==> src/rtl/ttt_io_pkg.sv <==
// rtl/ttt_io_pkg.sv - shared opcodes, stage codes and assembler state for the host I/O front-end
// Purpose: common definitions imported by ttt_packet_io and its submodules.
// Ports: none (package).
package ttt_io_pkg;

  localparam logic [3:0] OP_NOP              = 4'b0000;
  localparam logic [3:0] OP_INPUT            = 4'b0001;
  localparam logic [3:0] OP_ADVANCE          = 4'b0010;
  localparam logic [3:0] OP_PROG_DURATION    = 4'b1001;
  localparam logic [3:0] OP_PROG_GOOD_THRESH = 4'b1010;
  localparam logic [3:0] OP_PROG_BAD_THRESH  = 4'b1011;
  localparam logic [3:0] OP_NET_GOOD_W       = 4'b1100;
  localparam logic [3:0] OP_NET_BAD_W        = 4'b1101;
  localparam logic [3:0] OP_NET_INDPTR       = 4'b1110;
  localparam logic [3:0] OP_NET_INDICES      = 4'b1111;

  localparam logic [1:0] STAGE_IDLE    = 2'b00;
  localparam logic [1:0] STAGE_INPUT   = 2'b01;
  localparam logic [1:0] STAGE_ADVANCE = 2'b10;
  localparam logic [1:0] STAGE_OUTPUT  = 2'b11;

  typedef enum logic {
    COLLECT = 1'b0,
    HOLD    = 1'b1
  } asm_state_t;

endpackage

==> src/rtl/ttt_packet_io_if.sv <==
// rtl/ttt_packet_io_if.sv - host/core handshake bundle for the packet front-end
// Purpose: groups the beat input, packet output and event/output-word signals.
// Ports: slave = front-end view (drives in_ready, pkt_*, out_*, overflow);
//        master = host/core view (drives in_*, pkt_ready, ev_*, stage, out_ready).
interface ttt_packet_io_if #(
  parameter int IN_WIDTH    = 8,
  parameter int PACKET_BITS = 16,
  parameter int OP_BITS     = 4,
  parameter int PROC_BITS   = 4
);
  logic [IN_WIDTH-1:0]            in_data;
  logic                           in_valid;
  logic                           in_ready;
  logic [OP_BITS-1:0]             pkt_op;
  logic [PACKET_BITS-OP_BITS-1:0] pkt_data;
  logic                           pkt_valid;
  logic                           pkt_ready;
  logic [PROC_BITS-1:0]           ev_proc;
  logic [1:0]                     ev_startstop;
  logic                           ev_valid;
  logic [1:0]                     stage;
  logic [PROC_BITS+3:0]           out_word;
  logic                           out_valid;
  logic                           out_ready;
  logic                           overflow;

  modport slave (
    input  in_data, in_valid, pkt_ready, ev_proc, ev_startstop, ev_valid, stage, out_ready,
    output in_ready, pkt_op, pkt_data, pkt_valid, out_word, out_valid, overflow
  );

  modport master (
    output in_data, in_valid, pkt_ready, ev_proc, ev_startstop, ev_valid, stage, out_ready,
    input  in_ready, pkt_op, pkt_data, pkt_valid, out_word, out_valid, overflow
  );
endinterface

==> src/rtl/ttt_io_event_fifo.sv <==
// rtl/ttt_io_event_fifo.sv - registered event FIFO with sticky overflow flag
// Purpose: buffers token events; no fall-through, push-while-full drops and flags.
// Ports: clk, rst_n (sync active-low), push/push_data, pop, head (oldest entry),
//        full, empty, overflow (sticky until reset).
module ttt_io_event_fifo #(
  parameter int WIDTH = 8,
  parameter int DEPTH = 4
) (
  input  logic             clk,
  input  logic             rst_n,
  input  logic             push,
  input  logic [WIDTH-1:0] push_data,
  input  logic             pop,
  output logic [WIDTH-1:0] head,
  output logic             full,
  output logic             empty,
  output logic             overflow
);
  localparam int PTR_W = (DEPTH > 1) ? $clog2(DEPTH) : 1;
  localparam int CNT_W = $clog2(DEPTH + 1);

  logic [WIDTH-1:0] mem [DEPTH];
  logic [PTR_W-1:0] rd_ptr;
  logic [PTR_W-1:0] wr_ptr;
  logic [CNT_W-1:0] count;
  logic             pop_ok;
  logic             push_ok;

  assign full  = (count == CNT_W'(DEPTH));
  assign empty = (count == '0);
  assign head  = mem[rd_ptr];

  // A pop in the same cycle frees the slot, so a push at full still lands.
  assign pop_ok  = pop && !empty;
  assign push_ok = push && (!full || pop_ok);

  always_ff @(posedge clk) begin
    if (!rst_n) begin
      rd_ptr   <= '0;
      wr_ptr   <= '0;
      count    <= '0;
      overflow <= 1'b0;
    end else begin
      // DEPTH is a power of two, so pointers wrap naturally.
      if (push_ok) wr_ptr <= wr_ptr + PTR_W'(1);
      if (pop_ok)  rd_ptr <= rd_ptr + PTR_W'(1);
      case ({push_ok, pop_ok})
        2'b10:   count <= count + CNT_W'(1);
        2'b01:   count <= count - CNT_W'(1);
        default: count <= count;
      endcase
      if (push && full && !pop_ok) overflow <= 1'b1;
    end
  end

  always_ff @(posedge clk) begin
    if (push_ok) mem[wr_ptr] <= push_data;
  end
endmodule

==> src/rtl/ttt_packet_io.sv <==
// rtl/ttt_packet_io.sv - host I/O front-end: beat-to-packet assembler and token event FIFO
// Purpose: assembles MSB-first beats into op/data packets with valid/ready, and
//          buffers core token events for the host as {proc, st/sp, stage} words.
// Ports: clk, rst_n (sync active-low), io (ttt_packet_io_if.slave),
//        timeout_pulse (only when TTT_PACKET_IO_TIMEOUT_EN is defined).
// Config: TTT_PACKET_IO_TIMEOUT_EN enables discarding a stalled partial packet.
module ttt_packet_io
  import ttt_io_pkg::*;
#(
  parameter int IN_WIDTH       = 8,
  parameter int PACKET_BITS    = 16,
  parameter int OP_BITS        = 4,
  parameter int PROC_BITS      = 4,
  parameter int FIFO_DEPTH     = 4,
  parameter int TIMEOUT_CYCLES = 255
) (
  input  logic clk,
  input  logic rst_n,
  ttt_packet_io_if.slave io
`ifdef TTT_PACKET_IO_TIMEOUT_EN
  ,
  output logic timeout_pulse
`endif
);
  localparam int BEATS = PACKET_BITS / IN_WIDTH;
  localparam int CNT_W = (BEATS > 1) ? $clog2(BEATS) : 1;
  localparam int EV_W  = PROC_BITS + 4;

  asm_state_t             state;
  logic [PACKET_BITS-1:0] shift;
  logic [PACKET_BITS-1:0] shift_next;
  logic [CNT_W-1:0]       beat_cnt;
  logic                   pkt_valid_q;
  logic                   in_ready_q;
  logic                   last_beat;

  generate
    if (BEATS == 1) begin : g_single_beat
      assign shift_next = in_data_ext(io.in_data);
    end else begin : g_multi_beat
      assign shift_next = {shift[PACKET_BITS-IN_WIDTH-1:0], io.in_data};
    end
  endgenerate

  function automatic logic [PACKET_BITS-1:0] in_data_ext(input logic [IN_WIDTH-1:0] d);
    return PACKET_BITS'(d);
  endfunction

  assign last_beat = (beat_cnt == CNT_W'(BEATS - 1));

`ifdef TTT_PACKET_IO_TIMEOUT_EN
  localparam int TO_W = ($clog2(TIMEOUT_CYCLES + 1) > 8) ? $clog2(TIMEOUT_CYCLES + 1) : 8;
  logic [TO_W-1:0] idle_cnt;
`endif

  always_ff @(posedge clk) begin
    if (!rst_n) begin
      state       <= COLLECT;
      shift       <= '0;
      beat_cnt    <= '0;
      pkt_valid_q <= 1'b0;
      in_ready_q  <= 1'b1;
`ifdef TTT_PACKET_IO_TIMEOUT_EN
      idle_cnt      <= '0;
      timeout_pulse <= 1'b0;
`endif
    end else begin
`ifdef TTT_PACKET_IO_TIMEOUT_EN
      timeout_pulse <= 1'b0;
`endif
      case (state)
        COLLECT: begin
          if (io.in_valid) begin
            shift <= shift_next;
`ifdef TTT_PACKET_IO_TIMEOUT_EN
            idle_cnt <= '0;
`endif
            if (last_beat) begin
              state       <= HOLD;
              beat_cnt    <= '0;
              pkt_valid_q <= 1'b1;
              in_ready_q  <= 1'b0;
            end else begin
              beat_cnt <= beat_cnt + CNT_W'(1);
            end
          end
`ifdef TTT_PACKET_IO_TIMEOUT_EN
          // Idle time only counts while a packet is partly assembled.
          else if (beat_cnt != '0) begin
            if (idle_cnt == TO_W'(TIMEOUT_CYCLES - 1)) begin
              beat_cnt      <= '0;
              shift         <= '0;
              idle_cnt      <= '0;
              timeout_pulse <= 1'b1;
            end else begin
              idle_cnt <= idle_cnt + TO_W'(1);
            end
          end else begin
            idle_cnt <= '0;
          end
`endif
        end
        HOLD: begin
          if (io.pkt_ready) begin
            state       <= COLLECT;
            pkt_valid_q <= 1'b0;
            in_ready_q  <= 1'b1;
          end
        end
        default: begin
          state       <= COLLECT;
          pkt_valid_q <= 1'b0;
          in_ready_q  <= 1'b1;
        end
      endcase
    end
  end

  assign io.in_ready  = in_ready_q;
  assign io.pkt_valid = pkt_valid_q;
  assign io.pkt_op    = shift[PACKET_BITS-1 -: OP_BITS];
  assign io.pkt_data  = shift[PACKET_BITS-OP_BITS-1:0];

  logic            ev_push;
  logic [EV_W-1:0] ev_word;
  logic [EV_W-1:0] fifo_head;
  logic            fifo_full;
  logic            fifo_empty;
  logic            fifo_overflow;

  // Events carrying no tokens are not worth reporting to the host.
  assign ev_push = io.ev_valid && (io.ev_startstop != 2'b00);
  assign ev_word = {io.ev_proc, io.ev_startstop, io.stage};

  ttt_io_event_fifo #(
    .WIDTH (EV_W),
    .DEPTH (FIFO_DEPTH)
  ) u_event_fifo (
    .clk       (clk),
    .rst_n     (rst_n),
    .push      (ev_push),
    .push_data (ev_word),
    .pop       (io.out_ready),
    .head      (fifo_head),
    .full      (fifo_full),
    .empty     (fifo_empty),
    .overflow  (fifo_overflow)
  );

  // When nothing is buffered the host still sees the live stage.
  assign io.out_valid = !fifo_empty;
  assign io.out_word  = fifo_empty ? {{PROC_BITS{1'b0}}, 2'b00, io.stage} : fifo_head;
  assign io.overflow  = fifo_overflow;

  logic unused_full;
  assign unused_full = fifo_full;
endmodule

==> src/flat_wrapper.sv <==
// flat-port wrapper written by rule: the top's interface ports become plain ports
module ttt_packet_io_flat import ttt_io_pkg::*;
#(
  parameter int IN_WIDTH       = 8,
  parameter int PACKET_BITS    = 16,
  parameter int OP_BITS        = 4,
  parameter int PROC_BITS      = 4,
  parameter int FIFO_DEPTH     = 4,
  parameter int TIMEOUT_CYCLES = 255
)
  (clk, rst_n, io_in_data, io_in_valid, io_pkt_ready, io_ev_proc, io_ev_startstop, io_ev_valid, io_stage, io_out_ready, io_in_ready, io_pkt_op, io_pkt_data, io_pkt_valid, io_out_word, io_out_valid, io_overflow);
  ttt_packet_io_if #(.IN_WIDTH(IN_WIDTH), .PACKET_BITS(PACKET_BITS), .OP_BITS(OP_BITS), .PROC_BITS(PROC_BITS)) io_i ();
  input  logic clk;
  input  logic rst_n;
  input wire logic [$bits(io_i.in_data)-1:0] io_in_data;
  input wire logic [$bits(io_i.in_valid)-1:0] io_in_valid;
  input wire logic [$bits(io_i.pkt_ready)-1:0] io_pkt_ready;
  input wire logic [$bits(io_i.ev_proc)-1:0] io_ev_proc;
  input wire logic [$bits(io_i.ev_startstop)-1:0] io_ev_startstop;
  input wire logic [$bits(io_i.ev_valid)-1:0] io_ev_valid;
  input wire logic [$bits(io_i.stage)-1:0] io_stage;
  input wire logic [$bits(io_i.out_ready)-1:0] io_out_ready;
  output wire logic [$bits(io_i.in_ready)-1:0] io_in_ready;
  output wire logic [$bits(io_i.pkt_op)-1:0] io_pkt_op;
  output wire logic [$bits(io_i.pkt_data)-1:0] io_pkt_data;
  output wire logic [$bits(io_i.pkt_valid)-1:0] io_pkt_valid;
  output wire logic [$bits(io_i.out_word)-1:0] io_out_word;
  output wire logic [$bits(io_i.out_valid)-1:0] io_out_valid;
  output wire logic [$bits(io_i.overflow)-1:0] io_overflow;
  assign io_i.in_data = io_in_data;
  assign io_i.in_valid = io_in_valid;
  assign io_i.pkt_ready = io_pkt_ready;
  assign io_i.ev_proc = io_ev_proc;
  assign io_i.ev_startstop = io_ev_startstop;
  assign io_i.ev_valid = io_ev_valid;
  assign io_i.stage = io_stage;
  assign io_i.out_ready = io_out_ready;
  assign io_in_ready = io_i.in_ready;
  assign io_pkt_op = io_i.pkt_op;
  assign io_pkt_data = io_i.pkt_data;
  assign io_pkt_valid = io_i.pkt_valid;
  assign io_out_word = io_i.out_word;
  assign io_out_valid = io_i.out_valid;
  assign io_overflow = io_i.overflow;
  ttt_packet_io #(.IN_WIDTH(IN_WIDTH), .PACKET_BITS(PACKET_BITS), .OP_BITS(OP_BITS), .PROC_BITS(PROC_BITS), .FIFO_DEPTH(FIFO_DEPTH), .TIMEOUT_CYCLES(TIMEOUT_CYCLES)) u_core (.clk(clk), .rst_n(rst_n), .io(io_i));
endmodule
==> config.mk <==
export PLATFORM = asap7
export DESIGN_NAME = ttt_packet_io_flat
export DESIGN_NICKNAME = d
export VERILOG_FILES = /design/src/rtl/ttt_io_pkg.sv /design/src/rtl/ttt_packet_io_if.sv /design/src/rtl/ttt_io_event_fifo.sv /design/src/rtl/ttt_packet_io.sv /design/src/flat_wrapper.sv
export SDC_FILE = /design/constraint.sdc
export NUM_CORES = 1
export LEC_CHECK = 0
export BUFFER_PORTS_ARGS = -buffer_cell BUFx2_ASAP7_75t_R
export CORE_ASPECT_RATIO = 0.75
export CORE_MARGIN = 1.2
export CORE_UTILIZATION = 51
export CORNER = BC
export CTS_CLUSTER_DIAMETER = 10
export DETAILED_ROUTE_END_ITERATION = 6
export PLACE_DENSITY = 0.74
export SYNTH_ARGS = -nofsm -noshare
export SYNTH_HDL_FRONTEND = slang
export SYNTH_SLANG_ARGS = --single-unit
export TNS_END_PERCENT = 100
==> constraint.sdc <==
# times in ps, capacitances in fF
create_clock -name clk -period 185 [get_ports clk]
set_clock_uncertainty 5 [all_clocks]
set_input_delay 18.5 -clock clk [delete_from_list [all_inputs] [get_ports clk]]
set_output_delay 18.5 -clock clk [all_outputs]
set_load 1 [all_outputs]
==> run_results.csv, run 1 <==
group,metric,value,unit
clock_network,clock_path_buffers,2,
power_and_ir_drop,power,1.49,mW
detailed_routing,wl_m3,372,µm
setup_path,crit_path_max_fanout,13,
sta,finalSetupViolations,8,
die,rows,28,
sta,finalCriticalPeriod,209,ps
die,die_w,12.9,µm
setup_path,crit_path_end_kind,"output port",
die,start_util,0.532,
power_and_ir_drop,p_per_area,29300,nW/µm²
placed_design,hpwlAfterDp,557,µm
logic_synthesis,synth.avg_cell_area,0.125,µm²
detailed_routing,drt_wl_total,811,µm
power_and_ir_drop,combPwrFrac,0.247,
run_status,violations,"setup timing",
logic_synthesis,yosysUniqueCellTypes,31,
power_and_ir_drop,p_sw_frac,0.268,
power_and_ir_drop,p_leak,32.9,nW
die,core,78.8,µm²
detailed_routing,wl_per_cell,1.68,µm
power_and_ir_drop,p_clk_frac,0.268,
logic_synthesis,ys.warnings.count,1,
placed_design,gp_congestion,0.561,
logic_synthesis,netlist_area,41.9,µm²
sta,fin_crit_sh,1.13,
layout,antenna_cells,0,
clock_network,htreeDepth,3,
detailed_routing,dr.pass1.iters,4,
global_route,grt_overflow,0,
layout,seqCellArea,18.1,µm²
clock_network,cts_root_buffer,"BUFx2",
die,die_h,10.3,µm
run_status,status,"finished, violations left",
detailed_routing,via_count,3152,
global_route,grt_max_degree,33,
global_route,grt_pass1_wl,1340,µm
logic_synthesis,ys_seq_area_frac,0.431,
setup_path,r2r_setup_slack,12,ps
detailed_routing,drtIter0Drc,103,
sta,worst_pin_slew,67.4,ps
layout,multiInputGateArea,19.4,µm²
layout,utilization,0.647,
sta,hold_violations,0,
sta,drv_slew,0,
sta,hold_slack,4.71,ps
detailed_routing,ant_nets,0,
clock_network,cts_tree,"done",
sta,fmax,4780,MHz
detailed_routing,wl_m4,88,µm
placed_design,io_buffer_count,49,
detailed_routing,wl_m2,322,µm
clock_network,cts.clk_slew.worst_paths,23,ps
detailed_routing,vias_per_cell,6.54,
setup_path,cp.arrival,186,ps
sta,rsz0062_at_grt,"true",
flow_run,maxCapViolCount,0,
power_and_ir_drop,seq_power_share,0.485,
power_and_ir_drop,peakVddDrop,9.24,mV
power_and_ir_drop,internal-power,1.09,mW
setup_path,worstSetupPathType,"reg -> out",
logic_synthesis,ys_ff_latch,62,
clock_network,clock_sinks,62,
layout,filler_cell_count,429,
logic_synthesis,postSynthCellCount,336,
layout,final_nets,443,
clock_network,cts-buffers-inserted,9,
clock_network,insertion_delay,45,ps
die,dieArea,132,µm²
layout,synthToLayoutAreaGrowth,21.6,%
logic_synthesis,synth_nets,358,
power_and_ir_drop,switchingPower,0.400,mW
worst_hold_path,hold_path.class,"in -> reg",
die,io_pins,50,
global_route,grt_pass1_vias,2926,
sta,slew_headroom,0.789,
sta,setup_slack,-24.0,ps
setup_path,critPathRequiredTime,162,ps
detailed_routing,drc_errors,0,
global_route,grt_usage,0.0794,
setup_path,start_kind,"flop",
layout,drive_gt1_frac,0.455,
## critical path: stages, from the launching register on
cell and delay, ps:
DFFHQNx1 41, BUFx6f 18, NAND2x1 7, OA211x2 27, OR3x1 21, OA21x2 13
BUFx3 12
## cell usage in the layout, fill, tap and decap left out, drive strengths merged, types with 7 or more instances in the layout
cell type	n
OA211	34
OR3	17
BUF	108
AND2	7
AO21	27
OA21	19
DFFHQN	62
AND3	32
NAND2	40
INV	62
## area by class of cell
type / instances / share of cell area
multi-input combinational: 194 / 0.381
timing repair buffer: 93 / 0.143
inverter: 61 / 0.0532
sequential: 62 / 0.355
tap: 56 / 0.0321
clock buffer: 15 / 0.0335
clock inverter: 1 / 0.00143
## worst paths after layout
check / startpoint / to / cells after the start
max: flop / io_out_word[0] / 6
max reg2reg: u_core.u_event_fifo.count[1] / u_core.u_event_fifo.mem[3][1] / 6
min: io_ev_valid / u_core.u_event_fifo.wr_ptr[0] / 5
min reg2reg: u_core.u_event_fifo.mem[2][2] / u_core.u_event_fifo.mem[2][2] / 2
## flip-flops by register name, indices dropped and copies added, names as in the netlist, 2 cells and up, named ones only
register	flops
u_core.shift	16
u_core.u_event_fifo.count	3
u_core.u_event_fifo.mem	32
u_core.u_event_fifo.rd_ptr	2
u_core.u_event_fifo.wr_ptr	2
## metal layers
layer / global-route usage / share of wire
M5: 0.0257 / 0.033
M3: 0.146 / 0.46
M4: 0.0319 / 0.11
M6: 0 / 0
M7: 0 / 0
M2: 0.184 / 0.40
## synthesized netlist by cell type
| library cell | n | area (µm²) |
|---|---|---|
| OR4x1 | 1 | 0.102 |
| AO21x1 | 17 | 1.49 |
| AND2x4 | 1 | 0.146 |
| XNOR2x2 | 3 | 0.481 |
| BUFx5 | 1 | 0.117 |
| AND3x1 | 32 | 2.80 |
| OAI21x1 | 3 | 0.350 |
| OR3x4 | 3 | 0.394 |
| NOR2x1 | 1 | 0.0875 |
| BUFx3 | 3 | 0.262 |
| DFFHQNx1 | 62 | 18.1 |
| AO22x1 | 2 | 0.262 |
| OR4x2 | 1 | 0.117 |
| AO211x2 | 1 | 0.233 |
| OAI22x1 | 1 | 0.146 |
| OA211x2 | 34 | 3.97 |
| AND2x2 | 6 | 0.525 |
| AO21x2 | 10 | 1.02 |
| BUFx6f | 1 | 0.146 |
| AND4x1 | 2 | 0.204 |
| OR3x1 | 14 | 1.22 |
| NAND2x2 | 1 | 0.146 |
| INVx1 | 60 | 2.62 |
| OR2x2 | 1 | 0.0875 |
| BUFx12f | 1 | 0.262 |
| XOR2x2 | 1 | 0.160 |
| AOI21x1 | 1 | 0.117 |
| NAND2x1 | 39 | 3.41 |
| INVx2 | 1 | 0.0583 |
| BUFx2 | 13 | 0.948 |
| OA21x2 | 19 | 1.94 |
## what timing repair did
item                       CTS  global route
resized for setup           10             1
gates cloned                 2             0
hold endpoints to repair    35             1
hold buffers                27             1
setup buffers                2             2
setup endpoints to repair    9             9
## stage by stage
stage / TNS (ps) / area [µm²] / std cells / setup slack [ps]
6_report: -177 / 50.9 / 482 / -24.0
5_1_grt: -246 / 50.9 / 482 / -32.8
4_1_cts: -183 / 50.7 / 479 / -24.3
3_5_place_dp: 0 / 46.4 / 432 / 16.6
3_3_place_gp: 0 / 46.4 / 432 / 17.5
2_1_floorplan: 0 / 41.9 / 336 / 15.6
## logic make-up (layout without fill, tap and decap cells)
family                 count (synthesis)  count (layout)  share of synthesized area
AO/OA/AOI/OAI                         88              88                      0.227
XOR/XNOR                               4               4                     0.0153
buffers and inverters                 80             170                      0.105
flip-flops                            62              62                      0.431
AND/OR/NAND/NOR                      102             102                      0.221
## power by group through the flow
| stage | Combinational, mW | Clock [mW] | Sequential, mW |
|---|---|---|---|
| after floorplan | 0.292 | 0 | 0.739 |
| after global placement | 0.345 | 0 | 0.744 |
| after detailed placement | 0.348 | 0 | 0.745 |
| after CTS | 0.366 | 0.403 | 0.725 |
| after global routing | 0.389 | 0.418 | 0.731 |
| final | 0.369 | 0.401 | 0.724 |
Power figures use the tool's default switching activity.
==> inputs of run 2 (changes only) <==
--- a/config.mk
+++ b/config.mk
@@ -5,9 +5,10 @@
 export SDC_FILE = /design/constraint.sdc
 export NUM_CORES = 1
 export LEC_CHECK = 0
+export ABC_AREA = 1
 export BUFFER_PORTS_ARGS = -buffer_cell BUFx2_ASAP7_75t_R
 export CORE_ASPECT_RATIO = 0.75
-export CORE_MARGIN = 1.2
+export CORE_MARGIN = 2.5
 export CORE_UTILIZATION = 51
 export CORNER = BC
 export CTS_CLUSTER_DIAMETER = 10
@@ -16,4 +17,3 @@
 export SYNTH_ARGS = -nofsm -noshare
 export SYNTH_HDL_FRONTEND = slang
 export SYNTH_SLANG_ARGS = --single-unit
-export TNS_END_PERCENT = 100
==> run 2 against run 1 <==
The flow still finishes with violations (setup timing). Register-to-register slack lost 11 ps. Worst hold slack worse by 1.4 ps. Die area is 47% higher. First-iteration DRC count down 43%. Final cell count fell by 1.0%. Utilization rose by 4.6 points. Sequential share of layout area down 0.36 points. Combinational power increased by 130%. Synthesized area is 4.1% lower. Synthesized cell count down 7.7%. Critical path type unchanged. Largest power group is now combinational logic. Highest routed layer unchanged.
==> run_results.csv, run 2 <==
group,metric,value,unit
clock_network,cts.clk_slew.worst_paths,26,ps
sta,finalSetupViolations,8,
layout,final_common_cell,"BUFx2",
layout,final_cell_mix,"90 x BUFx2, 66 x OA21x2, 59 x DFFHQNx1, 44 x INVx1, 39 x AO21x1",
logic_synthesis,synthTopCellsByArea,"DFFHQNx1 45%, OA21x2 17%, AO21x1 8.5%, NAND2x1 7.2%, INVx1 4.9%",
worst_hold_path,hold_path.class,"in -> reg",
die,io_pins,50,
setup_path,crit_path_max_fanout,6,
sta,hold_violations,0,
die,core,74.4,µm²
detailed_routing,drc_errors,0,
logic_synthesis,async_flop_share,0,
clock_network,clock_path_buffers,2,
layout,drive_gt1_frac,0.501,
detailed_routing,wl_m3,388,µm
logic_synthesis,synth.avg_cell_area,0.130,µm²
power_and_ir_drop,peakVddDrop,12.2,mV
global_route,grt_max_degree,18,
detailed_routing,drt_wl_total,871,µm
layout,filler_cell_count,417,
clock_network,cts_root_buffer,"BUFx2",
clock_network,cts_tree,"done",
placed_design,dp_cells,417,
logic_synthesis,ys.warnings.count,1,
run_status,violations,"setup timing",
die,start_util,0.540,
detailed_routing,drtIter0Drc,59,
logic_synthesis,yosysMostFrequentCell,"OA21x2",
sta,final.setup.tns,-159,ps
run_status,status,"finished, violations left",
placed_design,place_area,45.8,µm²
setup_path,start_kind,"flop",
logic_synthesis,yosysUniqueCellTypes,24,
global_route,grt_pass1_vias,2782,
detailed_routing,wl_m4,83,µm
logic_synthesis,postSynthCellCount,310,
die,die_h,12.7,µm
setup_path,cp_common_cell,"OA21x2",
sta,fin_crit_sh,1.12,
setup_path,crit_chain,"INVx2 -> BUFx6f -> OA21x2 -> OA21x2 -> NOR2x1 -> AOI22x1 -> BUFx3",
layout,final_nets,440,
die,rows,27,
setup_path,crit_slowest_cell,"DFFHQNx1",
sta,rsz0062_at_grt,"true",
global_route,grt_usage,0.0529,
detailed_routing,ant_nets,0,
die,dieArea,193,µm²
sta,setup_slack,-21.8,ps
sta,finalCriticalPeriod,207,ps
layout,utilization,0.693,
setup_path,crit_buf_inv,3,
layout,top_register,"u_core.u_event_fifo.mem",
sta,drv_slew,0,
clock_network,cts-buffers-inserted,9,
placed_design,hpwlAfterDp,576,µm
setup_path,worstSetupPathType,"reg -> out",
setup_path,crit_path_end_kind,"output port",
layout,final_area,51.5,µm²
logic_synthesis,synth_flop_cell,"DFFHQNx1",
global_route,grt_pass1_wl,1340,µm
setup_path,max_stage_delay,44,ps
setup_path,r2r_setup_slack,1,ps
layout,seqCellArea,18.1,µm²
clock_network,clock_sinks,62,
logic_synthesis,netlist_area,40.2,µm²
sta,worst_pin_slew,83.4,ps
sta,slew_headroom,0.739,
global_route,grt_overflow,0,
layout,top_regs,"u_core.u_event_fifo.mem: 32 flops, u_core.shift: 16 flops, u_core.u_event_fifo.count: 3 flops",
layout,final_cell_count_no_fill,477,
die,die_w,15.2,µm
sta,hold_slack,3.30,ps
logic_synthesis,ys_seq_area_frac,0.450,
layout,largest_reg_flops,32,
layout,antenna_cells,0,
power_and_ir_drop,p_leak,32.3,nW
logic_synthesis,synth_top_area_share,0.450,
setup_path,path_delay_family,"flip-flops",
setup_path,critPathRequiredTime,162,ps
flow_run,maxCapViolCount,0,
power_and_ir_drop,p_per_area,39700,nW/µm²
logic_synthesis,ys_ff_latch,62,
detailed_routing,vias_per_cell,6.43,
clock_network,htreeDepth,3,
placed_design,dp_slack,7.37,ps
clock_network,insertion_delay,46,ps
power_and_ir_drop,power,2.05,mW
logic_synthesis,synth_commonest_cells,"66 x OA21x2, 62 x DFFHQNx1, 45 x INVx1",
placed_design,io_buffer_count,49,
placed_design,gp_congestion,0.540,
sta,fmax,4830,MHz
logic_synthesis,synth_area_leader_cell,"DFFHQNx1",
detailed_routing,dr.pass1.iters,2,
setup_path,cp.arrival,183,ps
detailed_routing,wl_m2,361,µm
logic_synthesis,synth_nets,332,
layout,synthToLayoutAreaGrowth,28.3,%
detailed_routing,wl_per_cell,1.83,µm
layout,multiInputGateArea,19.5,µm²
detailed_routing,via_count,3067,
[run 2: cell types whose count changed after synthesis, sizes merged, moves of 4 or more]
cell and change:
AOI21 +8, OA211 -34, AND3 -28, AO21 +12, NOR2 +16, OR3 -17, BUF -7, OA21 +47
AND2 -4, INV -15
[run 2: per-layer routing]
| layer | part of all wire | track usage |
|---|---|---|
| M7 | 0 | 0 |
| M6 | 0 | 0 |
| M5 | 0.042 | 0.0161 |
| M4 | 0.095 | 0.0266 |
| M3 | 0.45 | 0.0963 |
| M2 | 0.41 | 0.119 |
[run 2: what timing repair did]
item,in CTS,in global routing
endpoints found under the hold margin,41,0
gates cloned,1,3
setup buffers,5,2
setup endpoints to repair,8,27
hold buffers,33,0
resized for setup,6,8
pin swaps,2,9
[run 2: cell type report]
| cell class | instances | share of cell area |
|---|---|---|
| Timing Repair Buffer | 106 | 0.163 |
| Clock buffer | 13 | 0.0308 |
| Sequential cell | 62 | 0.352 |
| Tap cell | 54 | 0.0306 |
| Inverter | 46 | 0.0399 |
| Multi-Input combinational cell | 193 | 0.379 |
| Clock inverter | 3 | 0.00481 |
[run 2: report_power, final]
part | total [mW] | switching (mW) | leakage, nW | internal (mW)
Sequential | 0.789 | 0.0723 | 9.56 | 0.717
Clock | 0.417 | 0.197 | 1.48 | 0.220
Combinational | 0.840 | 0.384 | 21.2 | 0.456
Total | 2.05 | 0.653 | 32.3 | 1.39
[run 2: cells by family after synthesis]
family                    share of synthesized area
DFF                                           0.450
xor gates and xnor gates                    0.00399
AOI/OAI and AO/OA                             0.308
and+or+nand+nor                               0.162
buffers and inverters                        0.0759
[run 2: final timing paths]
| check | startpoint | end | cells past startpoint |
|---|---|---|---|
| setup / recovery | flop | io_out_word[1] | 7 |
| hold / removal | io_in_data[2] | u_core.shift[2] | 4 |
| setup reg to reg | u_core.u_event_fifo.count[2] | u_core.u_event_fifo.mem[2][7] | 7 |
| hold reg to reg | u_core.io.pkt_valid | u_core.io.pkt_valid | 1 |
[run 2: worst min-delay path, delay by kind of cell]
kind            cells  cell delay, ps
compound gates      1              16
buf+inv             3              34
